`config.mk`:
```
export PLATFORM = ihp-sg13g2
export DESIGN_NAME = ir_key_event_ctrl
export DESIGN_NICKNAME = d
export VERILOG_FILES = /design/src/rtl/ir_key_event_ctrl.sv
export SDC_FILE = /design/constraint.sdc
export NUM_CORES = 1
export LEC_CHECK = 0
export BUFFER_PORTS_ARGS = -buffer_cell sg13g2_buf_4
export CORE_MARGIN = 17
export CORE_UTILIZATION = 60
export DETAILED_ROUTE_END_ITERATION = 6
export GPL_ROUTABILITY_DRIVEN = 1
export GPL_TIMING_DRIVEN = 1
export PLACE_DENSITY = 0.86
export SYNTH_ARGS = -nofsm -noshare
export SYNTH_HDL_FRONTEND = slang
export SYNTH_SLANG_ARGS = --single-unit
```
`constraint.sdc`:
```
create_clock -name clk -period 2.1 [get_ports clk]
set_input_delay 0.21 -clock clk [delete_from_list [all_inputs] [get_ports clk]]
set_output_delay 0.21 -clock clk [all_outputs]
set_load 0.01 [all_outputs]
```
`src/rtl/ir_key_event_ctrl.sv`:
```
// Key event controller behind the NEC IR decoder: press/hold/release events,
// saturating repeat counter, two-key display word and the key-held LED.
module ir_key_event_ctrl #(
  parameter int CLK_FREQ = 50_000_000,
  parameter int HOLD_MS  = 150
) (
  input  logic        clk,
  input  logic        rst_n,
  input  logic [7:0]  data_in,
  input  logic        data_valid,
  input  logic        is_repeat,
  output logic [15:0] disp_data,
  output logic        key_held,
  output logic        key_press,
  output logic        key_release,
  output logic [7:0]  repeat_cnt
);

  localparam int HOLD_CYC = (CLK_FREQ / 1000) * HOLD_MS;
  localparam int HW       = $clog2(HOLD_CYC + 1);

  typedef enum logic [0:0] {
    IDLE = 1'b0,
    HELD = 1'b1
  } state_t;

  state_t        state;
  state_t        state_nxt;
  logic [HW-1:0] hold_cnt;
  logic [HW-1:0] hold_nxt;
  logic [15:0]   disp_nxt;
  logic [7:0]    cnt_nxt;
  logic          press_nxt;
  logic          release_nxt;
  logic          new_key;
  logic          rpt_key;

  assign new_key = data_valid & ~is_repeat;
  assign rpt_key = data_valid &  is_repeat;

  // Next-state and next-output decode; a strobe always beats hold expiry.
  always_comb begin
    state_nxt   = state;
    hold_nxt    = hold_cnt;
    disp_nxt    = disp_data;
    cnt_nxt     = repeat_cnt;
    press_nxt   = 1'b0;
    release_nxt = 1'b0;
    case (state)
      IDLE: begin
        if (new_key) begin
          disp_nxt  = {disp_data[7:0], data_in};
          cnt_nxt   = 8'd0;
          hold_nxt  = HW'(HOLD_CYC);
          press_nxt = 1'b1;
          state_nxt = HELD;
        end else begin
          state_nxt = IDLE;
        end
      end
      HELD: begin
        if (new_key) begin
          disp_nxt  = {disp_data[7:0], data_in};
          cnt_nxt   = 8'd0;
          hold_nxt  = HW'(HOLD_CYC);
          press_nxt = 1'b1;
        end else if (rpt_key) begin
          cnt_nxt  = (repeat_cnt == 8'hFF) ? 8'hFF : repeat_cnt + 8'd1;
          hold_nxt = HW'(HOLD_CYC);
        end else if (hold_cnt <= HW'(1)) begin
          // Last cycle of the window: drop to IDLE and emit the release pulse.
          hold_nxt    = '0;
          release_nxt = 1'b1;
          state_nxt   = IDLE;
        end else begin
          hold_nxt = hold_cnt - HW'(1);
        end
      end
      default: begin
        state_nxt = IDLE;
        hold_nxt  = '0;
      end
    endcase
  end

  // State, counter and registered outputs.
  always_ff @(posedge clk or negedge rst_n) begin
    if (!rst_n) begin
      state       <= IDLE;
      hold_cnt    <= '0;
      disp_data   <= 16'h0000;
      repeat_cnt  <= 8'd0;
      key_held    <= 1'b0;
      key_press   <= 1'b0;
      key_release <= 1'b0;
    end else begin
      state       <= state_nxt;
      hold_cnt    <= hold_nxt;
      disp_data   <= disp_nxt;
      repeat_cnt  <= cnt_nxt;
      key_held    <= (state_nxt == HELD);
      key_press   <= press_nxt;
      key_release <= release_nxt;
    end
  end

endmodule
```
Word level (Yosys, flattened, before mapping)
Cells that the tools add are included.

cells by class
  add/subtract/negate cells = 2
  order comparisons = 1
  equal/unequal tests = 3
  mux-type cells = 20
  bitwise operators = 4
  reductions and logical operators = 1

operators with widths
  kind                                                             count
  2-to-1 mux 23 bit                                                4
  one-hot mux 23 bit (2 select lines)                              1
  2-to-1 mux 8 bit                                                 4
  less-or-equal comparator 23 x 1 -> 1 bit, second input constant  1
  subtractor 23 x 1 -> 23 bit, second input constant               1
  2-to-1 mux 16 bit                                                1
  one-hot mux 8 bit (2 select lines)                               1
  adder 8 x 1 -> 8 bit, second input constant                      1
  == test 8 bit, second input constant                             1
  2-to-1 mux 1 bit                                                 8
  != test 3 x 1 -> 1 bit, second input constant                    1
  AND 1 bit                                                        2
  != test 2 bit, second input constant                             1
  NOT 1 bit                                                        2
  one-hot mux 1 bit (2 select lines)                               1
  AND reduction 2 bit                                              1

storage, ports and cells
  flip-flop bits (word level) = 50
  bits of input ports = 12
  output and inout port bits = 27
  logic and storage cells = 37

Depth between registers and ports, before layout
Gate-level depths: netlist of run 1.

  word-level depth = 5
  mapped depth = 7
  mapped depth without buffers = 5

Least setup slack after synthesis of run 1
Ideal clock, no wire load.

  path type = flip-flop to flip-flop
  start point = reg hold_cnt[5]
  end point = reg hold_cnt[11]
  library setup time = 119 ps
  data arrival time = 1137 ps
  required time = 1981 ps
  path slack = 844 ps
  cell stages (with the launch flop) = 8
  buffers on the path = 2
  clock period less this slack = 1256 ps
  path through = dfrbpq_1 -> nor4_2 -> nand3_1 -> o21ai_1 -> buf_4 -> buf_16 -> a21oi_2 -> a21o_1

between the ends
  word-level cells in the longest chain between the ends = 5
  elaborated cells on any way between the ends = 6
  classes of those cells = add/sub (1); order compare (1); mux (4)

RTL lines
  item                                                                                            line    text
  from (decl)                                                                                     29      logic [HW-1:0] hold_cnt;
  from (signal assigned)                                                                          98      hold_cnt <= hold_nxt;
  subtractor 23 x 1 -> 23 bit / less-or-equal comparator 23 x 1 -> 1 bit (equally long branches)  76, 70
  2-to-1 mux 23 bit *                                                                             70      end else if (hold_cnt <= HW'(1)) begin
  2-to-1 mux 23 bit *                                                                             67      end else if (rpt_key) begin
  2-to-1 mux 23 bit *                                                                             62      if (new_key) begin
  one-hot mux 23 bit (2 select lines) *                                                           49      case (state)

Mark *: on every way between the ends. The rest lies on a longest branch, timed or not.
A chain may end at the register's enable or synchronous reset.

Worst setup path in the final report of run 1
  start point = reg hold_cnt[5]
  end point = reg hold_cnt[1]

between the ends
  word-level cells in the longest chain between the ends = 5

RTL lines
  item                                      line
  less-or-equal comparator 23 x 1 -> 1 bit  70
  2-to-1 mux 23 bit                         70
  2-to-1 mux 23 bit                         67
  2-to-1 mux 23 bit                         62
  one-hot mux 23 bit (2 select lines)       49

Every way passes these cells.

==> impl_metrics.csv, run 1 <==
group,metric,value,unit
global_route,grt_use_total,0.0729,
logic_synthesis,synth_cells,232,
routing,drt-total-wl,6990,um
clock_tree,cts-buffers-inserted,9,
routing,ant_nets,0,
routing,post_drt_wl_per_cell,23.8,um
placement,gp_congestion,0.436,
worst_setup_path,critPathArrivalTime,1.76,ns
outcome,status,"completed",
sta,rsz0062_at_grt,"no",
worst_setup_path,reg2reg_from,"hold_cnt[5]",
power,peakVddDrop,0.00216,V
routing,drt_iter0_drc,108,
final_layout,antennaDiodeCount,0,
power,p_per_area,395,nW/um^2
placement,placed_cell_area,4960,um^2
floorplanning,rows,22,
power,p_leak,0.157,uW
worst_setup_path,start_kind,"register",
min_path,hp-class,"in2reg",
logic_synthesis,yosys_warnings,1,
power,p_clk_frac,0.182,
clock_tree,insertion_delay,0.23,ns
logic_synthesis,ys_seq_area_frac,0.556,
clock_tree,cts_setup_buffers,0,
logic_synthesis,synth_seq_cells,50,
clock_tree,htree_levels,3,
clock_tree,clk_pin_slew,0.05,ns
routing,drtPass1Iterations,4,
clock_tree,postCtsHoldBufs,0,
sta,tns,0,ns
power,switching_share,0.172,
global_route,metal2_usage,0.199,
sta,tightestPinTransition,0.368,ns
final_layout,seq_area,2450,um^2
worst_setup_path,reg2reg_depth,6,
min_path,min_delay_path_depth,2,
final_layout,drive_gt1_frac,0.212,
clock_tree,clock-sinks,50,
worst_setup_path,cpPeakStageDelay,0.34,ns
clock_tree,root_buffer,"buf_4",
logic_synthesis,synth_flop_cell,"dfrbpq_1",
worst_setup_path,cp_cell_sequence,"nor4_2, nand3_1, o21ai_1, buf_1, o21ai_1, a21o_1",
worst_setup_path,critPathRequiredTime,2.22,ns
placement,place_inst,278,
worst_setup_path,critPathLaunch,"hold_cnt[5]",
global_route,overflow,0,
logic_synthesis,ys_types,31,
logic_synthesis,avgSynthCellArea,19.0,um^2
floorplanning,die-area,14300,um^2
power,p_sw,349,uW
routing,viasPerCell,6.34,
worst_setup_path,cp-end-kind,"register",
sta,relSlewSlack,0.853,
worst_setup_path,crit_path_top_delay_cell,"o21ai_1",
global_route,grt_max_degree,9,
sta,fanout_violations,0,
global_route,busiest_layer,"Metal2",
min_path,worstHoldStart,"data_in[7]",
global_route,grt_first_pass_wirelength,11700,um
global_route,first_global_vias,1870,
final_layout,fin_cells,293,
clock_tree,post_cts_resized,0,
logic_synthesis,syn-num-nets,244,
final_layout,nets,301,
final_layout,fin_area,5130,um^2
final_layout,area.growth.synth_to_final,16.4,%
sta,setup_violations,0,
placement,post-dp-hpwl,5470,um
power,p_comb_frac,0.116,
power,finalPower,2020,uW
worst_setup_path,critical_path.most_common_cell,"o21ai_1",
floorplanning,ios,39,
worst_setup_path,cp_max_fo,7,
floorplanning,die_w,120,um
sta,timing.fmax,0.609,GHz
floorplanning,coreArea,7070,um^2
final_layout,layout_commonest_cell,"dfrbpq_1",
clock_tree,cts_max_path_buffers,2,
logic_synthesis,netlist_area,4410,um^2
job,maxCapViolCount,0,
routing,num_vias,1858,
floorplanning,taps,0,
sta,final_hold_viol_count,0,
global_route,gr-usage-metal3,0.104,
global_route,grt_use_metal4,0,
power,power_frac_seq,0.702,
placement,numPortBuffers,38,
final_layout,n_fill_cell,302,
final_layout,final_cell_mix,"50 x dfrbpq_1, 47 x buf_4, 22 x o21ai_1",
routing,drcViolationCount,0,
final_layout,multiInputGateArea,1760,um^2
worst_setup_path,crit_type,"reg2reg",
floorplanning,chipHeight,120,um
floorplanning,initial_core_util,0.624,
sta,period_share,0.782,
sta,fin_crit,1.64,ns
sta,skew,0.00579,ns
global_route,antenna_found_initial,0,
final_layout,final_util,0.725,
power,p_int,1670,uW
sta,drv_slew,0,
clock_tree,cts_tree,"built",
-- stage by stage --
step           setup slack [ns]  hold WS, ns
2_1_floorplan             0.844        0.278
3_3_place_gp              0.548        0.296
6_report                  0.458        0.171
5_1_grt                   0.270        0.142
3_5_place_dp              0.507        0.301
4_1_cts                   0.489        0.160
-- sequential cells by signal, indices dropped and copies added (netlist names) --
register	cells
state	1
key_press	1
hold_cnt	23
disp_data	16
key_release	1
repeat_cnt	8
-- layer usage --
layer   wire length [um]  share of wire
Metal3              2880           0.41
Metal5                 0              0
Metal4               233          0.033
Metal2              3880           0.55
-- synth_stat cells, types with 4 or more instances --
library cell,instances,area [um^2]
a22oi_1,6,65.1
nand4_1,5,54.4
mux2_1,16,290
nand3_1,5,45.4
o21ai_1,22,200
and2_1,4,36.3
nor4_2,4,87.1
or2_1,4,36.3
buf_1,6,43.5
nor2_1,19,138
nor3_1,11,99.8
a21oi_2,5,72.6
dfrbpq_1,50,2450
nand2_1,12,87.1
inv_1,14,76.2
a21oi_1,6,54.4
a21o_1,17,216
-- worst max-delay path: cells and delay by family, from the launching register on --
| kind | cells | cell delay, ns |
|---|---|---|
| flip-flops | 1 | 0.23 |
| AO/OA/AOI/OAI | 3 | 0.54 |
| buffers and inverters | 1 | 0.22 |
| AND/OR/NAND/NOR | 2 | 0.54 |
-- power by group through the flow --
stage               Combinational, uW  Sequential, uW  Clock [uW]
floorplan                        97.6            1440           0
global placement                  232            1430           0
detailed placement                237            1440           0
CTS                               238            1420         383
global route                      256            1430         419
finish                            234            1420         368
-- logic make-up (layout without fill, tap and decap cells) --
group / count (synthesis) / after routing / share of synthesized area
DFF: 50 / 50 / 0.556
and+or+nand+nor: 83 / 83 / 0.183
xor gates and xnor gates: 1 / 1 / 0.00330
AOI/OAI and AO/OA: 59 / 59 / 0.148
muxes: 16 / 16 / 0.0659
buffers and inverters: 23 / 84 / 0.0441
-- final timing paths --
path,end,slack (ns)
worst max register to register,hold_cnt[1],0.46
worst min-delay path,disp_data[7],0.17
worst max-delay path,hold_cnt[1],0.46
max in group asynchronous,hold_cnt[8],1.37
min in group asynchronous,disp_data[10],0.19
worst min register to register,hold_cnt[17],0.32
-- cell type report --
type / count / area share
Inverter: 14 / 0.0149
Clock buffer: 9 / 0.0255
Multi-Input combinational cell: 159 / 0.344
Clock inverter: 6 / 0.00637
Sequential cell: 50 / 0.478
Timing Repair Buffer: 55 / 0.132
Note: power is estimated with default switching activity, not from simulation.
==> run 2, diff against run 1 <==
- ABC_AREA: not set -> 1
- CORE_UTILIZATION: 60 -> 56
- PLACE_DENSITY: 0.86 -> 0.81
- clock period: 2.1 -> 1.6 ns (I/O delays scaled with it)
==> impl_metrics.csv, run 2 <==
group,metric,value,unit
outcome,status,"completed",
global_route,grt_first_pass_wirelength,11700,um
final_layout,regMostFlops,"hold_cnt",
routing,metal4RoutedLength,155,um
routing,wl_metal3,3300,um
clock_tree,root_buffer,"buf_4",
sta,fanout_violations,0,
placement,post-dp-hpwl,5540,um
sta,tns,0,ns
clock_tree,post_cts_resized,0,
worst_setup_path,critPathRequiredTime,1.70,ns
sta,setup_violations,0,
floorplanning,taps,0,
global_route,grt_use_total,0.0713,
worst_setup_path,start_kind,"register",
logic_synthesis,netlist_area,4290,um^2
clock_tree,clock-sinks,50,
worst_setup_path,cp_max_fo,6,
clock_tree,cts_setup_buffers,0,
logic_synthesis,yosys-top-cells-area,"dfrbpq_1 57%, o21ai_1 7.4%, mux2_1 7.2%",
min_path,worstHoldStart,"data_valid",
clock_tree,htree_levels,3,
floorplanning,ios,39,
sta,skew,0.0118,ns
power,p_int,2170,uW
logic_synthesis,synth_cells,247,
sta,final_critical_path_setup_slack,0.223,ns
worst_setup_path,reg2reg_depth,8,
final_layout,largest_registers,"hold_cnt: 23 flops, disp_data: 16 flops, repeat_cnt: 8 flops",
clock_tree,cts_max_path_buffers,2,
sta,final_hold_viol_count,0,
min_path,min_to,"key_release",
final_layout,n_fill_cell,344,
sta,fin_crit,1.38,ns
worst_setup_path,crit_type,"reg2reg",
sta,timing.fmax,0.726,GHz
sta,drv_slew,0,
placement,placed_cell_area,4910,um^2
final_layout,multiInputGateArea,1640,um^2
logic_synthesis,synth_top_area_frac,0.571,
logic_synthesis,avgSynthCellArea,17.4,um^2
final_layout,area.growth.synth_to_final,18.2,%
floorplanning,rows,22,
logic_synthesis,yosys_warnings,1,
global_route,antenna_found_initial,0,
routing,drt-total-wl,7100,um
sta,rsz0062_at_grt,"no",
final_layout,drive_gt1_frac,0.187,
power,peakVddDrop,0.00317,V
power,p_leak,0.165,uW
logic_synthesis,ys_types,23,
floorplanning,chipHeight,122,um
routing,metal2Wirelength,3640,um
power,p_clk_frac,0.189,
sta,period_share,0.860,
placement,numPortBuffers,38,
final_layout,fin_area,5070,um^2
sta,holdWs,0.0756,ns
job,maxCapViolCount,0,
sta,tightestPinTransition,0.286,ns
placement,pre_cts_slack,0.260,ns
clock_tree,clk_pin_slew,0.06,ns
final_layout,final_cell_mix,"50 x dfrbpq_1, 47 x buf_4, 35 x o21ai_1",
logic_synthesis,synth_flop_cell,"dfrbpq_1",
final_layout,nets,318,
routing,viasPerCell,6.03,
logic_synthesis,ys_seq_area_frac,0.571,
logic_synthesis,synth_area_leader_cell,"dfrbpq_1",
routing,ant_nets,0,
clock_tree,postCtsHoldBufs,0,
clock_tree,cts-buffers-inserted,9,
final_layout,layout_commonest_cell,"dfrbpq_1",
power,switching_share,0.173,
floorplanning,die_w,122,um
final_layout,antennaDiodeCount,0,
routing,drtPass1Iterations,4,
global_route,first_global_vias,1901,
routing,post_drt_wl_per_cell,22.9,um
worst_setup_path,worstReg2RegEnd,"repeat_cnt[1]",
worst_setup_path,reg2reg_from,"repeat_cnt[0]",
floorplanning,initial_core_util,0.594,
logic_synthesis,syn-num-nets,259,
min_path,hp-class,"in2reg",
global_route,overflow,0,
power,power_frac_seq,0.698,
power,p_comb_frac,0.112,
final_layout,seq_area,2450,um^2
logic_synthesis,synthTopCellsByCount,"50 x dfrbpq_1, 35 x o21ai_1, 32 x nand2_1",
logic_synthesis,synth_seq_cells,50,
global_route,grt_max_degree,9,
routing,drt_iter0_drc,114,
min_path,min_delay_path_depth,2,
worst_setup_path,critPathArrivalTime,1.48,ns
power,p_sw,453,uW
final_layout,largest_register_ff_count,23,
sta,relSlewSlack,0.886,
power,p_per_area,517,nW/um^2
logic_synthesis,yosysMostFrequentCell,"dfrbpq_1",
floorplanning,coreArea,7220,um^2
routing,num_vias,1869,
routing,drcViolationCount,0,
clock_tree,insertion_delay,0.24,ns
clock_tree,cts_tree,"built",
routing,top_layer,"Metal4",
floorplanning,die-area,14800,um^2
worst_setup_path,rrSetupSlack,0.22,ns
worst_setup_path,cp-end-kind,"register",
placement,gp_congestion,0.447,
run 2: cell types whose count changed after synthesis, moves of 5 or more:
cell	previous run	this run
inv_1	14	28
nor3_1	11	6
nand2_1	12	32
o21ai_1	22	35
xnor2_1	0	8
a21o_1	17	0
a22oi_1	6	0
a21oi_2	5	0
run 2: through the flow:
step	util	std cells	total power (uW)
final	0.702	310	2620
after global routing	0.702	310	2720
after CTS	0.702	310	2650
after detailed placement	0.679	295	2150
after global placement	0.679	295	2140
after floorplan	-	247	1980
run 2: worst max-delay path: stages (launching register included):
cell,delay [ns]
dfrbpq_1,0.24
nand3_1,0.16
nor2_1,0.13
nand2_1,0.11
nor2_1,0.12
nand2_1,0.07
nor2_1,0.24
o21ai_1,0.12
o21ai_1,0.05
run 2: logic make-up after synthesis:
kind of cell,count (synthesis),synth area share
simple gates,90,0.177
mux,17,0.0719
flops,50,0.571
buf+inv,34,0.0478
xor+xnor,11,0.0372
compound gates,45,0.0951
run 2: final cells by class:
class	count	share of cell area
multi-input combinational	163	0.323
clock inverter	6	0.00644
timing repair buffer	52	0.129
inverter	30	0.0329
clock buffer	9	0.0258
sequential	50	0.483
run 2: power groups by stage:
stage	clock network (uW)	logic, uW	registers, uW
after global routing	559	325	1840
after floorplan	0	116	1860
after CTS	513	301	1830
final	497	295	1830
after global placement	0	292	1850
after detailed placement	0	298	1850
run 2: worst max path at each step:
stage	start	to	slack, ns
3_5_place_dp	repeat_cnt[0]	repeat_cnt[1]	0.26
5_1_grt	repeat_cnt[0]	repeat_cnt[1]	0.06
4_1_cts	repeat_cnt[0]	repeat_cnt[1]	0.23
3_3_place_gp	hold_cnt[0]	hold_cnt[21]	0.32
2_1_floorplan	repeat_cnt[0]	repeat_cnt[0]	0.46
6_report	repeat_cnt[0]	repeat_cnt[1]	0.22
run 2: metal layers:
metal | GRT usage | up-vias
Metal5 | 0 | -
Metal2 | 0.180 | 877
Metal4 | 0 | 0
Metal3 | 0.113 | 23
Metal1 | - | 969
==> run 3, diff against run 2 <==
- CORE_ASPECT_RATIO: not set -> 0.7
==> impl_metrics.csv, run 3 (same netlist as run 2, synthesis figures left out) <==
group,metric,value,unit
outcome,status,"completed",
final_layout,drive_gt1_frac,0.183,
global_route,overflow,0,
worst_setup_path,cp_top_family,"simple AND/OR/NAND/NOR gates",
min_path,hp-class,"in2reg",
routing,drcViolationCount,0,
sta,setup_violations,0,
sta,period_share,0.863,
final_layout,regMostFlops,"hold_cnt",
worst_setup_path,cp-end-kind,"register",
clock_tree,insertion_delay,0.24,ns
worst_setup_path,crit_path_top_delay_cell,"dfrbpq_1",
routing,metal4RoutedLength,172,um
worst_setup_path,crit_type,"reg2reg",
final_layout,nets,319,
power,p_sw,453,uW
worst_setup_path,reg2reg_from,"repeat_cnt[0]",
final_layout,final_cell_mix,"50 x dfrbpq_1, 47 x buf_4, 35 x o21ai_1",
power,p_comb_frac,0.112,
floorplanning,initial_core_util,0.605,
placement,numPortBuffers,38,
clock_tree,htree_levels,3,
routing,ant_nets,0,
power,power_frac_seq,0.700,
sta,final_critical_path_setup_slack,0.218,ns
routing,drtPass1Iterations,4,
routing,viasPerCell,5.81,
sta,final_hold_viol_count,0,
worst_setup_path,critical_path.most_common_cell,"nor2_1",
worst_setup_path,critPathRequiredTime,1.71,ns
routing,num_vias,1808,
min_path,worstHoldStart,"data_valid",
floorplanning,die-area,14900,um^2
sta,relSlewSlack,0.884,
global_route,first_global_vias,1946,
min_path,min_delay_path_depth,2,
placement,pre_cts_slack,0.259,ns
global_route,antenna_found_initial,0,
power,switching_share,0.173,
clock_tree,post_cts_resized,0,
routing,drt_iter0_drc,106,
clock_tree,cts-buffers-inserted,9,
final_layout,antennaDiodeCount,0,
sta,tns,0,ns
global_route,grt_max_degree,9,
sta,skew,0.00597,ns
power,p_int,2170,uW
worst_setup_path,cp_max_fo,6,
power,p_clk_frac,0.188,
routing,metal2Wirelength,3850,um
routing,drt-total-wl,7400,um
power,p_per_area,517,nW/um^2
worst_setup_path,critPathArrivalTime,1.49,ns
worst_setup_path,cpPeakStageDelay,0.24,ns
worst_setup_path,worstReg2RegEnd,"repeat_cnt[2]",
clock_tree,clock-sinks,50,
placement,placed_cell_area,4910,um^2
clock_tree,cts_max_path_buffers,2,
sta,timing.fmax,0.724,GHz
job,maxCapViolCount,0,
final_layout,largest_register_ff_count,23,
global_route,grt_use_total,0.0738,
floorplanning,rows,18,
floorplanning,coreArea,7090,um^2
placement,post-dp-hpwl,5880,um
power,peakVddDrop,0.00381,V
worst_setup_path,reg2reg_depth,8,
worst_setup_path,crit_buf_inv,0,
sta,tightestPinTransition,0.290,ns
worst_setup_path,cp_cell_sequence,"nand3_1, nor2_1, nand2_1, nor2_1, nand2_1, nor2_1, o21ai_1, o21ai_1",
worst_setup_path,start_kind,"register",
worst_setup_path,rrSetupSlack,0.22,ns
final_layout,layout_commonest_cell,"dfrbpq_1",
sta,fanout_violations,0,
final_layout,area.growth.synth_to_final,18.3,%
sta,fin_crit,1.38,ns
placement,gp_congestion,0.542,
sta,rsz0062_at_grt,"no",
floorplanning,chipHeight,107,um
sta,holdWs,0.0841,ns
final_layout,largest_registers,"hold_cnt: 23 flops, disp_data: 16 flops, repeat_cnt: 8 flops",
clock_tree,clk_pin_slew,0.05,ns
clock_tree,cts_setup_buffers,0,
clock_tree,cts_tree,"built",
final_layout,fin_area,5080,um^2
routing,wl_metal3,3380,um
sta,drv_slew,0,
floorplanning,die_w,139,um
power,p_leak,0.161,uW
clock_tree,root_buffer,"buf_4",
routing,post_drt_wl_per_cell,23.8,um
floorplanning,taps,0,
min_path,min_to,"key_release",
clock_tree,postCtsHoldBufs,0,
global_route,grt_first_pass_wirelength,12000,um
floorplanning,ios,39,
## run 3: power by group through the flow
stage	Clock (uW)	Combinational [uW]	Sequential, uW
2_1_floorplan	0	116	1860
3_3_place_gp	0	290	1850
3_5_place_dp	0	296	1860
4_1_cts	501	297	1840
5_1_grt	554	319	1840
6_report	494	293	1840
## run 3: how the worst max path moves through the flow
stage	start	end	slack, ns	depth (start not counted)
2_1_floorplan	repeat_cnt[0]	repeat_cnt[0]	0.46	8
3_3_place_gp	hold_cnt[0]	hold_cnt[15]	0.32	9
3_5_place_dp	repeat_cnt[0]	repeat_cnt[2]	0.26	8
4_1_cts	repeat_cnt[0]	repeat_cnt[1]	0.24	8
5_1_grt	hold_cnt[16]	hold_cnt[20]	0.07	8
6_report	repeat_cnt[0]	repeat_cnt[2]	0.22	8
## run 3: worst register-to-register path: cells and delay by family, from the launching register on
family             cells  stage delay [ns]
and+or+nand+nor        6             0.84
DFF                    1             0.24
AOI/OAI and AO/OA      2             0.17
## run 3: final cells by class
class / instances / area (um^2)
clock inverters: 6 / 32.7
repair buffers: 53 / 660
multi-input cells: 163 / 1640
flip-flops and latches: 50 / 2450
inverters: 30 / 167
clock buffers: 9 / 131
fillers: 310 / 2010
## run 3: through the flow
stage          std cells  total power [uW]   util
3_5_place_dp         296              2150  0.693
3_3_place_gp         296              2140  0.693
2_1_floorplan        247              1980      -
6_report             311              2620  0.716
5_1_grt              311              2720  0.716
4_1_cts              311              2630  0.716
## run 3: per-layer routing
metal,global-route usage,share of wire
Metal5,0,0
Metal2,0.185,0.52
Metal4,0,0.023
Metal3,0.120,0.46
